===== src/rtl/mux_arb8.sv =====
// mux_arb8: registered N-channel mux with valid/ready handshakes, manual or round-robin channel selection.
module mux_arb8 #(
  parameter int WIDTH = 8,
  parameter int NCH = 4,
  localparam int SELW = (NCH > 1) ? $clog2(NCH) : 1
) (
  input  logic                   CLK,
  input  logic                   RST,
  input  logic                   MODE,
  input  logic [SELW-1:0]        SEL,
  input  logic [NCH*WIDTH-1:0]   IN_DATA,
  input  logic [NCH-1:0]         IN_VALID,
  output logic [NCH-1:0]         IN_READY,
  output logic [WIDTH-1:0]       MUX_OUT,
  output logic                   OUT_VALID,
  input  logic                   OUT_READY,
  output logic [SELW-1:0]        OUT_CH
);
  logic [SELW-1:0]  ptr, rr_g, g;
  logic             rr_found, man_ok, grant, xfer;
  logic [WIDTH-1:0] data_sel;
  always_comb begin
    rr_found = 1'b0;
    rr_g = '0;
    man_ok = 1'b0;
    for (int k = 0; k < NCH; k++) begin
      if (!rr_found && IN_VALID[k] && k >= int'(ptr)) begin
        rr_found = 1'b1;
        rr_g = SELW'(k);
      end
      if (int'(SEL) == k && IN_VALID[k]) man_ok = 1'b1;
    end
    // wrap-around half of the scan: channels below the pointer
    for (int k = 0; k < NCH; k++) begin
      if (!rr_found && IN_VALID[k] && k < int'(ptr)) begin
        rr_found = 1'b1;
        rr_g = SELW'(k);
      end
    end
  end
  assign g     = MODE ? rr_g : SEL;
  assign grant = MODE ? rr_found : man_ok;
  assign xfer  = !RST && grant && (!OUT_VALID || OUT_READY);
  always_comb begin
    data_sel = '0;
    IN_READY = '0;
    for (int k = 0; k < NCH; k++) begin
      if (int'(g) == k) data_sel = IN_DATA[k*WIDTH +: WIDTH];
      IN_READY[k] = xfer && int'(g) == k;
    end
  end
  always_ff @(posedge CLK) begin
    if (RST) begin
      MUX_OUT <= '0;
      OUT_CH <= '0;
      OUT_VALID <= 1'b0;
      ptr <= '0;
    end else if (xfer) begin
      MUX_OUT <= data_sel;
      OUT_CH <= g;
      OUT_VALID <= 1'b1;
      if (MODE) ptr <= (int'(g) == NCH - 1) ? '0 : g + SELW'(1);
    end else if (OUT_READY) begin
      OUT_VALID <= 1'b0;
    end
  end
endmodule

===== config.mk =====
export PLATFORM = ihp-sg13g2
export DESIGN_NAME = mux_arb8
export DESIGN_NICKNAME = d
export VERILOG_FILES = /design/src/rtl/mux_arb8.sv
export SDC_FILE = /design/constraint.sdc
export NUM_CORES = 1
export LEC_CHECK = 0
export ABC_AREA = 1
export BUFFER_PORTS_ARGS = -buffer_cell sg13g2_buf_2
export CORE_MARGIN = 25
export CORE_UTILIZATION = 40
export CTS_CLUSTER_SIZE = 6
export DETAILED_ROUTE_END_ITERATION = 7
export MAX_ROUTING_LAYER = Metal4
export PLACE_DENSITY = 0.73
export SKIP_CTS_REPAIR_TIMING = 1
export SLEW_MARGIN = 30
export SYNTH_ARGS = -nofsm -noshare
export SYNTH_HDL_FRONTEND = slang
export SYNTH_SLANG_ARGS = --single-unit
export TNS_END_PERCENT = 50

===== constraint.sdc =====
create_clock -name CLK -period 2.3 [get_ports CLK]
set_clock_uncertainty 0.05 [all_clocks]
set_input_delay 0.23 -clock CLK [delete_from_list [all_inputs] [get_ports CLK]]
set_output_delay 0.23 -clock CLK [all_outputs]
set_load 0.02 [all_outputs]

==> flow_metrics.env, run 1 <==
export IMPL_wl_metal4_um=99
export IMPL_vias_per_cell=5.097
export IMPL_regArea_um2=636.9
export IMPL_htreeDepth=1
export IMPL_grt_first_pass_wirelength_um=8186
export IMPL_die_area_um2=14300
export IMPL_clkSlewWorstSetupHoldPaths_ns=0.09
export IMPL_wl_metal2_um=2833
export IMPL_cap_violations=0
export IMPL_ys_warn_count=1
export IMPL_multi_input_area_um2=1147
export IMPL_hold_class="primary input to register"
export IMPL_start_util=0.4117
export IMPL_vias=1213
export IMPL_total_power_mw=0.5943
export IMPL_vdd_drop_max_uv=2380
export IMPL_crit_required_ns=2.02
export IMPL_io_buffer_count=56
export IMPL_overflow=0
export IMPL_syn_inst=163
export IMPL_relSlewSlack=0.9243
export IMPL_die_h_um=119.6
export IMPL_whs_path_depth=4
export IMPL_detail_route_antenna_nets=0
export IMPL_clock_sinks=13
export IMPL_drt_iter0_markers=75
export IMPL_finalCritPeriodShare=0.7288
export IMPL_insertedDiodeCount=0
export IMPL_cts_root_buf="buf_2"
export IMPL_p_leak_nw=141.7
export IMPL_num_tap_cells=0
export IMPL_wl_metal3_um=2381
export IMPL_cp_endpoint="IN_READY[2]"
export IMPL_routed_top_layer="Metal4"
export IMPL_end_kind="primary output"
export IMPL_r2r_start="ptr[1]$_SDFFE_PP0P_"
export IMPL_period_needed_ns=1.676
export IMPL_fin_area_um2=2573
export IMPL_cts_inserted_buffers=3
export IMPL_grt_setup_unrepaired="false"
export IMPL_setup_viol=0
export IMPL_crit_arrival_ns=1.40
export IMPL_synth_seq_cells=13
export IMPL_critPathMostFrequentCell="nand2_1"
export IMPL_place_area_um2=2540
export IMPL_fp_row_count=18
export IMPL_hold_viol=0
export IMPL_cp_slowest_cell="dfrbpq_1"
export IMPL_layout_drive_gt1_share=0.3445
export IMPL_fillers=302
export IMPL_crit_path_start="ptr[1]$_SDFFE_PP0P_"
export IMPL_clk_latency_ns=0.18
export IMPL_cp_max_fo=5
export IMPL_cts_tree="built"
export IMPL_die_w_um=119.6
export IMPL_io_pins=57
export IMPL_gp_congestion=0.6615
export IMPL_grt_pass1_vias=1291
export IMPL_slew_viol_final=0
export IMPL_avgSynthCellArea_um2=11.88
export IMPL_r2r_cells=12
export IMPL_r2r_end="MUX_OUT[5]$_SDFFE_PP0P_"
export IMPL_dp_hpwl_um=4569
export IMPL_grt_usage=0.07259
export IMPL_r2r_slack_ns=0.80
export IMPL_core_area_um2=4703
export IMPL_drt_pass1_iterations=4
export IMPL_tns_ns=0
export IMPL_wl_per_cell_um=22.32
export IMPL_start_kind="register"
export IMPL_max_freq_mhz=596.6
export IMPL_wl_um=5313
export IMPL_tightest_slew_ns=0.1898
export IMPL_final_core_util=0.5471
export IMPL_path_class="register to primary output"
export IMPL_path_cells="nor2_1 > nand2_1 > nand2_1 > nor2_2 > nand3_1 > a21oi_2 > buf_1 > nand2_1 > nor2_1 > buf_2"
export IMPL_area_growth_pct=32.90
export IMPL_synth_cell_types=20
export IMPL_fin_nets=281
export IMPL_cts_buffer_depth=2
export IMPL_max_stage_delay_ns=0.26
export IMPL_drv_fanout=0
export IMPL_drc=0
export IMPL_status="finished, final reports clean"
export IMPL_setup_ws_ns=0.6238
export IMPL_power_density_nw_per_um2=231.0
export IMPL_grt_max_degree=9
export IMPL_ys_seq_area_frac=0.3290
export IMPL_pre_cts_slack_ns=0.7895
export IMPL_antenna_found_initial=0
export IMPL_syn_cell_area_um2=1936
-- synthesized netlist by cell type --
| master | number | area [um^2] |
|---|---|---|
| inv_1 | 15 | 81.65 |
| a21oi_1 | 17 | 154.2 |
| nor2b_2 | 11 | 139.7 |
| a21oi_2 | 1 | 14.52 |
| nand2b_2 | 1 | 14.52 |
| nor2b_1 | 10 | 90.72 |
| nor3_1 | 2 | 18.14 |
| nor2_2 | 4 | 43.55 |
| o21ai_1 | 10 | 90.72 |
| inv_2 | 2 | 14.52 |
| buf_2 | 3 | 27.22 |
| nor2_1 | 12 | 87.09 |
| nand2b_1 | 1 | 9.072 |
| nand2_2 | 4 | 43.55 |
| buf_1 | 1 | 7.258 |
| nand2_1 | 27 | 196.0 |
| dfrbpq_1 | 13 | 636.9 |
| nand3_1 | 27 | 244.9 |
| buf_4 | 1 | 14.52 |
| tiehi | 1 | 7.258 |
-- placed cells by master, fill, tap and decap left out, types with 10 or more instances in the layout --
cell type / instances
a21oi_1: 17
nand3_1: 27
tiehi: 13
nor2b_1: 10
o21ai_1: 10
nand2_1: 27
nor2_1: 12
inv_1: 16
buf_2: 59
nor2b_2: 11
dfrbpq_1: 13
-- critical path: cells and delay by family, from the launching register on --
kind | cells | cell delay, ns
simple gates | 7 | 0.53
buf+inv | 2 | 0.28
flops | 1 | 0.26
compound gates | 1 | 0.15
-- how the worst min path moves through the flow --
| stage | to | from |
|---|---|---|
| 6_report | OUT_VALID$_SDFFE_PP0P_ | OUT_READY |
| 2_1_floorplan | ptr[0]$_SDFFE_PP0P_ | ptr[0]$_SDFFE_PP0P_ |
| 3_5_place_dp | OUT_CH[1]$_SDFFE_PP0P_ | OUT_CH[1]$_SDFFE_PP0P_ |
| 3_3_place_gp | OUT_CH[0]$_SDFFE_PP0P_ | OUT_CH[0]$_SDFFE_PP0P_ |
| 5_1_grt | OUT_VALID$_SDFFE_PP0P_ | OUT_READY |
| 4_1_cts | OUT_VALID$_SDFFE_PP0P_ | OUT_READY |
-- cell families after synthesis --
group,count (synthesis),synth area share
AND/OR/NAND/NOR,99,0.4583
AO/OA/AOI/OAI,28,0.1340
buffers and inverters,22,0.07498
flip-flops,13,0.3290
other,1,0.003749
-- stage by stage --
stage | hold slack [ns] | std cells
2_1_floorplan | 0.2601 | 175
3_3_place_gp | 0.2415 | 234
3_5_place_dp | 0.2473 | 234
4_1_cts | 0.2117 | 238
5_1_grt | 0.2249 | 238
6_report | 0.2188 | 238
-- report_power, final --
part | internal [mW] | switching, mW | total, mW
Sequential | 0.333 | 0.00863 | 0.342
Combinational | 0.0787 | 0.0969 | 0.176
Clock | 0.0277 | 0.0491 | 0.0769
-- layer usage --
layer	track usage	up-vias
Metal5	-	-
Metal4	0	0
Metal3	0.08435	24
Metal2	0.1297	514
Metal1	-	675
-- state kept, by name (all words and copies together), names as in the netlist --
signal	count
MUX_OUT	8
OUT_CH	2
ptr	2
OUT_VALID	1
-- final cells by class --
cell class,instances,share of cell area
multi-input combinational,127,0.4457
sequential,13,0.2475
timing repair buffer,64,0.2200
inverter,17,0.03738
tie,13,0.03667
clock buffer,3,0.01058
clock inverter,1,0.002116
Power figures use the tool's default switching activity.
==> run 2: changes to the inputs <==
==> constraint.sdc (replaced) <==
create_clock -name CLK -period 1.6 [get_ports CLK]
set_clock_uncertainty 0.05 [all_clocks]
set_input_delay 0.16 -clock CLK [delete_from_list [all_inputs] [get_ports CLK]]
set_output_delay 0.16 -clock CLK [all_outputs]
set_load 0.02 [all_outputs]
==> run 2 against run 1 <==
Register-to-register slack lost 0.58 ns. Via count shrank 2.1%. Routed wire length shrank 1.4%. Sequential share of layout area shrank 0.34 points. Global-route usage shrank 0.25 points. Final cell count grew 0.84%. Sequential power grew 44%. Non-clock buffer count grew 2. Clock power grew 40%. Die area is the same. Worst hold slack lost 0.072 ns. Combinational power grew 48%.
==> flow_metrics.env, run 2 (synthesis gave the netlist of run 1 again) <==
export IMPL_layout_drive_gt1_share=0.3708
export IMPL_wl_um=5237
export IMPL_cts_buffer_depth=2
export IMPL_cap_violations=0
export IMPL_fillers=307
export IMPL_hold_class="primary input to register"
export IMPL_tightest_slew_ns=0.1767
export IMPL_vias_per_cell=4.946
export IMPL_total_power_mw=0.8594
export IMPL_gp_congestion=0.6565
export IMPL_r2r_end="MUX_OUT[0]$_SDFFE_PP0P_"
export IMPL_final_cell_mix="59 x buf_2, 27 x nand3_1, 26 x nand2_1"
export IMPL_drt_pass1_iterations=4
export IMPL_insertedDiodeCount=0
export IMPL_grt_max_degree=9
export IMPL_critPathMostFrequentCell="nand2_2"
export IMPL_area_growth_pct=35.52
export IMPL_path_class="register to primary output"
export IMPL_drv_fanout=0
export IMPL_clk_latency_ns=0.17
export IMPL_htreeDepth=1
export IMPL_largest_reg_flops=8
export IMPL_num_tap_cells=0
export IMPL_grt_setup_unrepaired="true"
export IMPL_whs_path_depth=4
export IMPL_wl_per_cell_um=21.82
export IMPL_dp_cells=235
export IMPL_top_regs="MUX_OUT: 8 flops, OUT_CH: 2 flops, ptr: 2 flops"
export IMPL_cts_tree="built"
export IMPL_crit_path_start="ptr[1]$_SDFFE_PP0P_"
export IMPL_end_kind="primary output"
export IMPL_start_util=0.4117
export IMPL_r2r_cells=12
export IMPL_clock_sinks=13
export IMPL_clkSlewWorstSetupHoldPaths_ns=0.08
export IMPL_max_freq_mhz=671.6
export IMPL_path_cells="nand2_2 > nand2_2 > nand2_2 > nor2_2 > nand3_1 > nand2_1 > nand2b_2 > buf_8 > buf_1 > nor2_2 > buf_2"
export IMPL_slew_viol_final=0
export IMPL_final_cells=240
export IMPL_io_pins=57
export IMPL_detail_route_antenna_nets=0
export IMPL_crit_required_ns=1.39
export IMPL_die_area_um2=14300
export IMPL_drt_iter0_markers=31
export IMPL_grt_usage=0.07008
export IMPL_io_buffer_count=56
export IMPL_cp_slowest_cell="dfrbpq_2"
export IMPL_crit_arrival_ns=1.28
export IMPL_period_needed_ns=1.489
export IMPL_finalCritPeriodShare=0.9306
export IMPL_r2r_slack_ns=0.22
export IMPL_drc=0
export IMPL_grt_first_pass_wirelength_um=7941
export IMPL_status="finished, final reports clean"
export IMPL_dp_hpwl_um=4546
export IMPL_layout_commonest_cell="buf_2"
export IMPL_regMostFlops="MUX_OUT"
export IMPL_relSlewSlack=0.9295
export IMPL_cts_root_buf="buf_2"
export IMPL_holdPathEnd="OUT_VALID$_SDFFE_PP0P_"
export IMPL_die_w_um=119.6
export IMPL_antenna_found_initial=0
export IMPL_min_from="OUT_READY"
export IMPL_fin_hold_ws_ns=0.1468
export IMPL_tns_ns=0
export IMPL_die_h_um=119.6
export IMPL_fin_nets=283
export IMPL_vias=1187
export IMPL_r2r_start="ptr[1]$_SDFFE_PP0P_"
export IMPL_fp_row_count=18
export IMPL_core_area_um2=4703
export IMPL_cts_inserted_buffers=3
export IMPL_hold_viol=0
export IMPL_grt_pass1_vias=1238
export IMPL_setup_viol=0
export IMPL_p_leak_nw=138.7
export IMPL_vdd_drop_max_uv=4064
export IMPL_max_stage_delay_ns=0.23
export IMPL_overflow=0
export IMPL_cp_max_fo=8
export IMPL_power_density_nw_per_um2=327.5
export IMPL_start_kind="register"
-- run 2: critical path, delay by kind of cell, from the launching register on --
kind / cells / cell delay, ns
buffers and inverters: 3 / 0.31
DFF: 1 / 0.23
and+or+nand+nor: 8 / 0.58
-- run 2: through the flow --
| stage | area [um^2] | setup slack (ns) | util |
|---|---|---|---|
| after global routing | 2624 | -0.007652 | 0.5579 |
| final | 2624 | 0.1110 | 0.5579 |
| after floorplan | 2023 | 0.4546 | - |
| after detailed placement | 2549 | 0.1219 | 0.5421 |
| after CTS | 2582 | -0.04635 | 0.5490 |
| after global placement | 2549 | 0.1631 | 0.5421 |
-- run 2: worst max-delay path by stage --
stage	to	slack, ns	cells after the start
5_1_grt	IN_READY[3]	-0.008	11
4_1_cts	IN_READY[3]	-0.05	11
3_5_place_dp	MUX_OUT[0]$_SDFFE_PP0P_	0.12	14
2_1_floorplan	MUX_OUT[2]$_SDFFE_PP0P_	0.45	12
6_report	IN_READY[3]	0.11	11
3_3_place_gp	MUX_OUT[0]$_SDFFE_PP0P_	0.16	14
-- run 2: report_power, final --
group,internal (mW),switching [mW]
clock,0.0397,0.0678
sequential,0.480,0.0119
combinational,0.119,0.141
total,0.639,0.220
-- run 2: layout make-up --
cell class / count / area, um^2 / area share
repair buffers: 66 / 604.2 / 0.2303
flip-flops and latches: 13 / 640.5 / 0.2441
clock buffers: 3 / 27.22 / 0.01037
tie cells: 13 / 94.35 / 0.03596
inverters: 17 / 97.98 / 0.03734
clock inverters: 1 / 5.443 / 0.002075
multi-input cells: 127 / 1154 / 0.4398
-- run 2: layer usage --
metal	routed length (um)	track usage
Metal4	109	0
Metal3	2291	0.08029
Metal2	2836	0.1267
Metal5	0	-
==> run 3: changes to the inputs <==
--- a/config.mk
+++ b/config.mk
@@ -12,7 +12,8 @@
 export CTS_CLUSTER_SIZE = 6
 export DETAILED_ROUTE_END_ITERATION = 7
 export MAX_ROUTING_LAYER = Metal4
-export PLACE_DENSITY = 0.73
+export PLACE_DENSITY = 0.81
+export RECOVER_POWER = 25
 export SKIP_CTS_REPAIR_TIMING = 1
 export SLEW_MARGIN = 30
 export SYNTH_ARGS = -nofsm -noshare
==> constraint.sdc (replaced) <==
create_clock -name CLK -period 1.6 [get_ports CLK]
set_clock_uncertainty 0.05 [all_clocks]
set_input_delay 0.48 -clock CLK [delete_from_list [all_inputs] [get_ports CLK]]
set_output_delay 0.48 -clock CLK [all_outputs]
set_load 0.02 [all_outputs]
==> run 3 against run 2 <==
The flow now finishes with violations (setup timing). Register-to-register slack got worse by 0.08 ns. Clock-buffer cell count is the same. Routed wire length up 12%. Worst setup slack worse by 0.35 ns. Maximum frequency decreased by 19%. Critical endpoint is now IN_READY[1]. Global-route usage rose by 0.86 points. Highest routed layer unchanged. Total power is 5.0% higher.
==> flow_metrics.env, run 3 (synthesis gave the netlist of run 1 again) <==
export IMPL_clock_sinks=13
export IMPL_io_buffer_count=56
export IMPL_vdd_drop_max_uv=3025
export IMPL_period_needed_ns=1.843
export IMPL_relSlewSlack=0.9317
export IMPL_crit_arrival_ns=1.31
export IMPL_die_w_um=119.6
export IMPL_grt_max_degree=9
export IMPL_grt_usage=0.07873
export IMPL_violations="setup timing"
export IMPL_vias_per_cell=4.996
export IMPL_grt_setup_unrepaired="true"
export IMPL_tightest_slew_ns=0.1713
export IMPL_final_cell_mix="53 x buf_2, 33 x buf_1, 27 x nand3_1"
export IMPL_regMostFlops="MUX_OUT"
export IMPL_finalCritPeriodShare=1.152
export IMPL_overflow=0
export IMPL_path_class="primary input to primary output"
export IMPL_drt_pass1_iterations=4
export IMPL_setup_ws_ns=-0.2430
export IMPL_slew_viol_final=0
export IMPL_area_growth_pct=52.76
export IMPL_cts_buffer_depth=2
export IMPL_crit_required_ns=1.07
export IMPL_gp_congestion=0.7071
export IMPL_fp_row_count=18
export IMPL_drt_iter0_markers=80
export IMPL_final_cells=264
export IMPL_core_area_um2=4703
export IMPL_fin_nets=307
export IMPL_dp_hpwl_um=4965
export IMPL_vias=1319
export IMPL_wl_um=5871
export IMPL_hold_class="register to register"
export IMPL_total_power_mw=0.9026
export IMPL_cap_violations=0
export IMPL_dp_cells=260
export IMPL_drv_fanout=0
export IMPL_num_tap_cells=0
export IMPL_status="complete, but fails checks"
export IMPL_wl_per_cell_um=22.24
export IMPL_largest_reg_flops=8
export IMPL_power_density_nw_per_um2=305.2
export IMPL_insertedDiodeCount=0
export IMPL_antenna_found_initial=0
export IMPL_clk_latency_ns=0.17
export IMPL_cp_max_fo=4
export IMPL_layout_drive_gt1_share=0.3864
export IMPL_grt_first_pass_wirelength_um=8776
export IMPL_clkSlewWorstSetupHoldPaths_ns=0.07
export IMPL_start_util=0.4117
export IMPL_max_freq_mhz=542.6
export IMPL_grt_pass1_vias=1394
export IMPL_htreeDepth=1
export IMPL_die_area_um2=14300
export IMPL_detail_route_antenna_nets=0
export IMPL_hold_viol=0
export IMPL_layout_commonest_cell="buf_2"
export IMPL_fin_hold_ws_ns=0.2679
export IMPL_cts_root_buf="buf_2"
export IMPL_top_regs="MUX_OUT: 8 flops, OUT_CH: 2 flops, ptr: 2 flops"
export IMPL_die_h_um=119.6
export IMPL_end_kind="primary output"
export IMPL_p_leak_nw=123.0
export IMPL_io_pins=57
export IMPL_setup_viol=4
export IMPL_drc=0
export IMPL_cts_inserted_buffers=3
export IMPL_cts_tree="built"
export IMPL_tns_ns=-0.8681
export IMPL_start_kind="primary input"
run 3: final timing paths:
| path | from | endpoint | slack, ns | cells after the start |
|---|---|---|---|---|
| setup / recovery | IN_VALID[0] | IN_READY[1] | -0.24 | 9 |
| hold / removal | OUT_CH[0]$_SDFFE_PP0P_ | OUT_CH[0]$_SDFFE_PP0P_ | 0.27 | 2 |
| setup reg to reg | ptr[1]$_SDFFE_PP0P_ | MUX_OUT[0]$_SDFFE_PP0P_ | 0.14 | 13 |
| hold reg to reg | OUT_CH[0]$_SDFFE_PP0P_ | OUT_CH[0]$_SDFFE_PP0P_ | 0.27 | 2 |
run 3: stage by stage:
step                        util  area, um^2  setup WS (ns)
after floorplan                -        2059       -0.07620
after global placement    0.5918        2783        -0.1827
after detailed placement  0.5918        2783        -0.2126
after CTS                 0.5988        2816        -0.2048
after global routing      0.6289        2957        -0.3080
final                     0.6289        2957        -0.2430
run 3: worst max-delay path, cell delays in order:
cell and delay (ns):
buf_4 0.08, inv_2 0.04, o21ai_1 0.09, nand2_1 0.10, a21oi_2 0.08, nor2b_2 0.17
nand2_2 0.10, nor2_2 0.09, buf_8 0.09
run 3: cell type report:
type                    count  area [um^2]
clock buffers               3        27.22
clock inverters             1        5.443
fillers                   283         1745
inverters                  17        110.7
multi-input cells         127         1208
flip-flops and latches     13        640.5
tie cells                  13        94.35
repair buffers             90        870.9
run 3: report_power, final:
part | internal [mW] | switching (mW)
Clock | 0.0396 | 0.0662
Combinational | 0.144 | 0.160
Sequential | 0.480 | 0.0123
run 3: layer usage:
layer   global-route usage  wire [um]  vias up
Metal5                   -          0        -
Metal4                   0         95        0
Metal3             0.09068       2538       25
Metal2              0.1417       3238      567
Metal1                   -          -      727
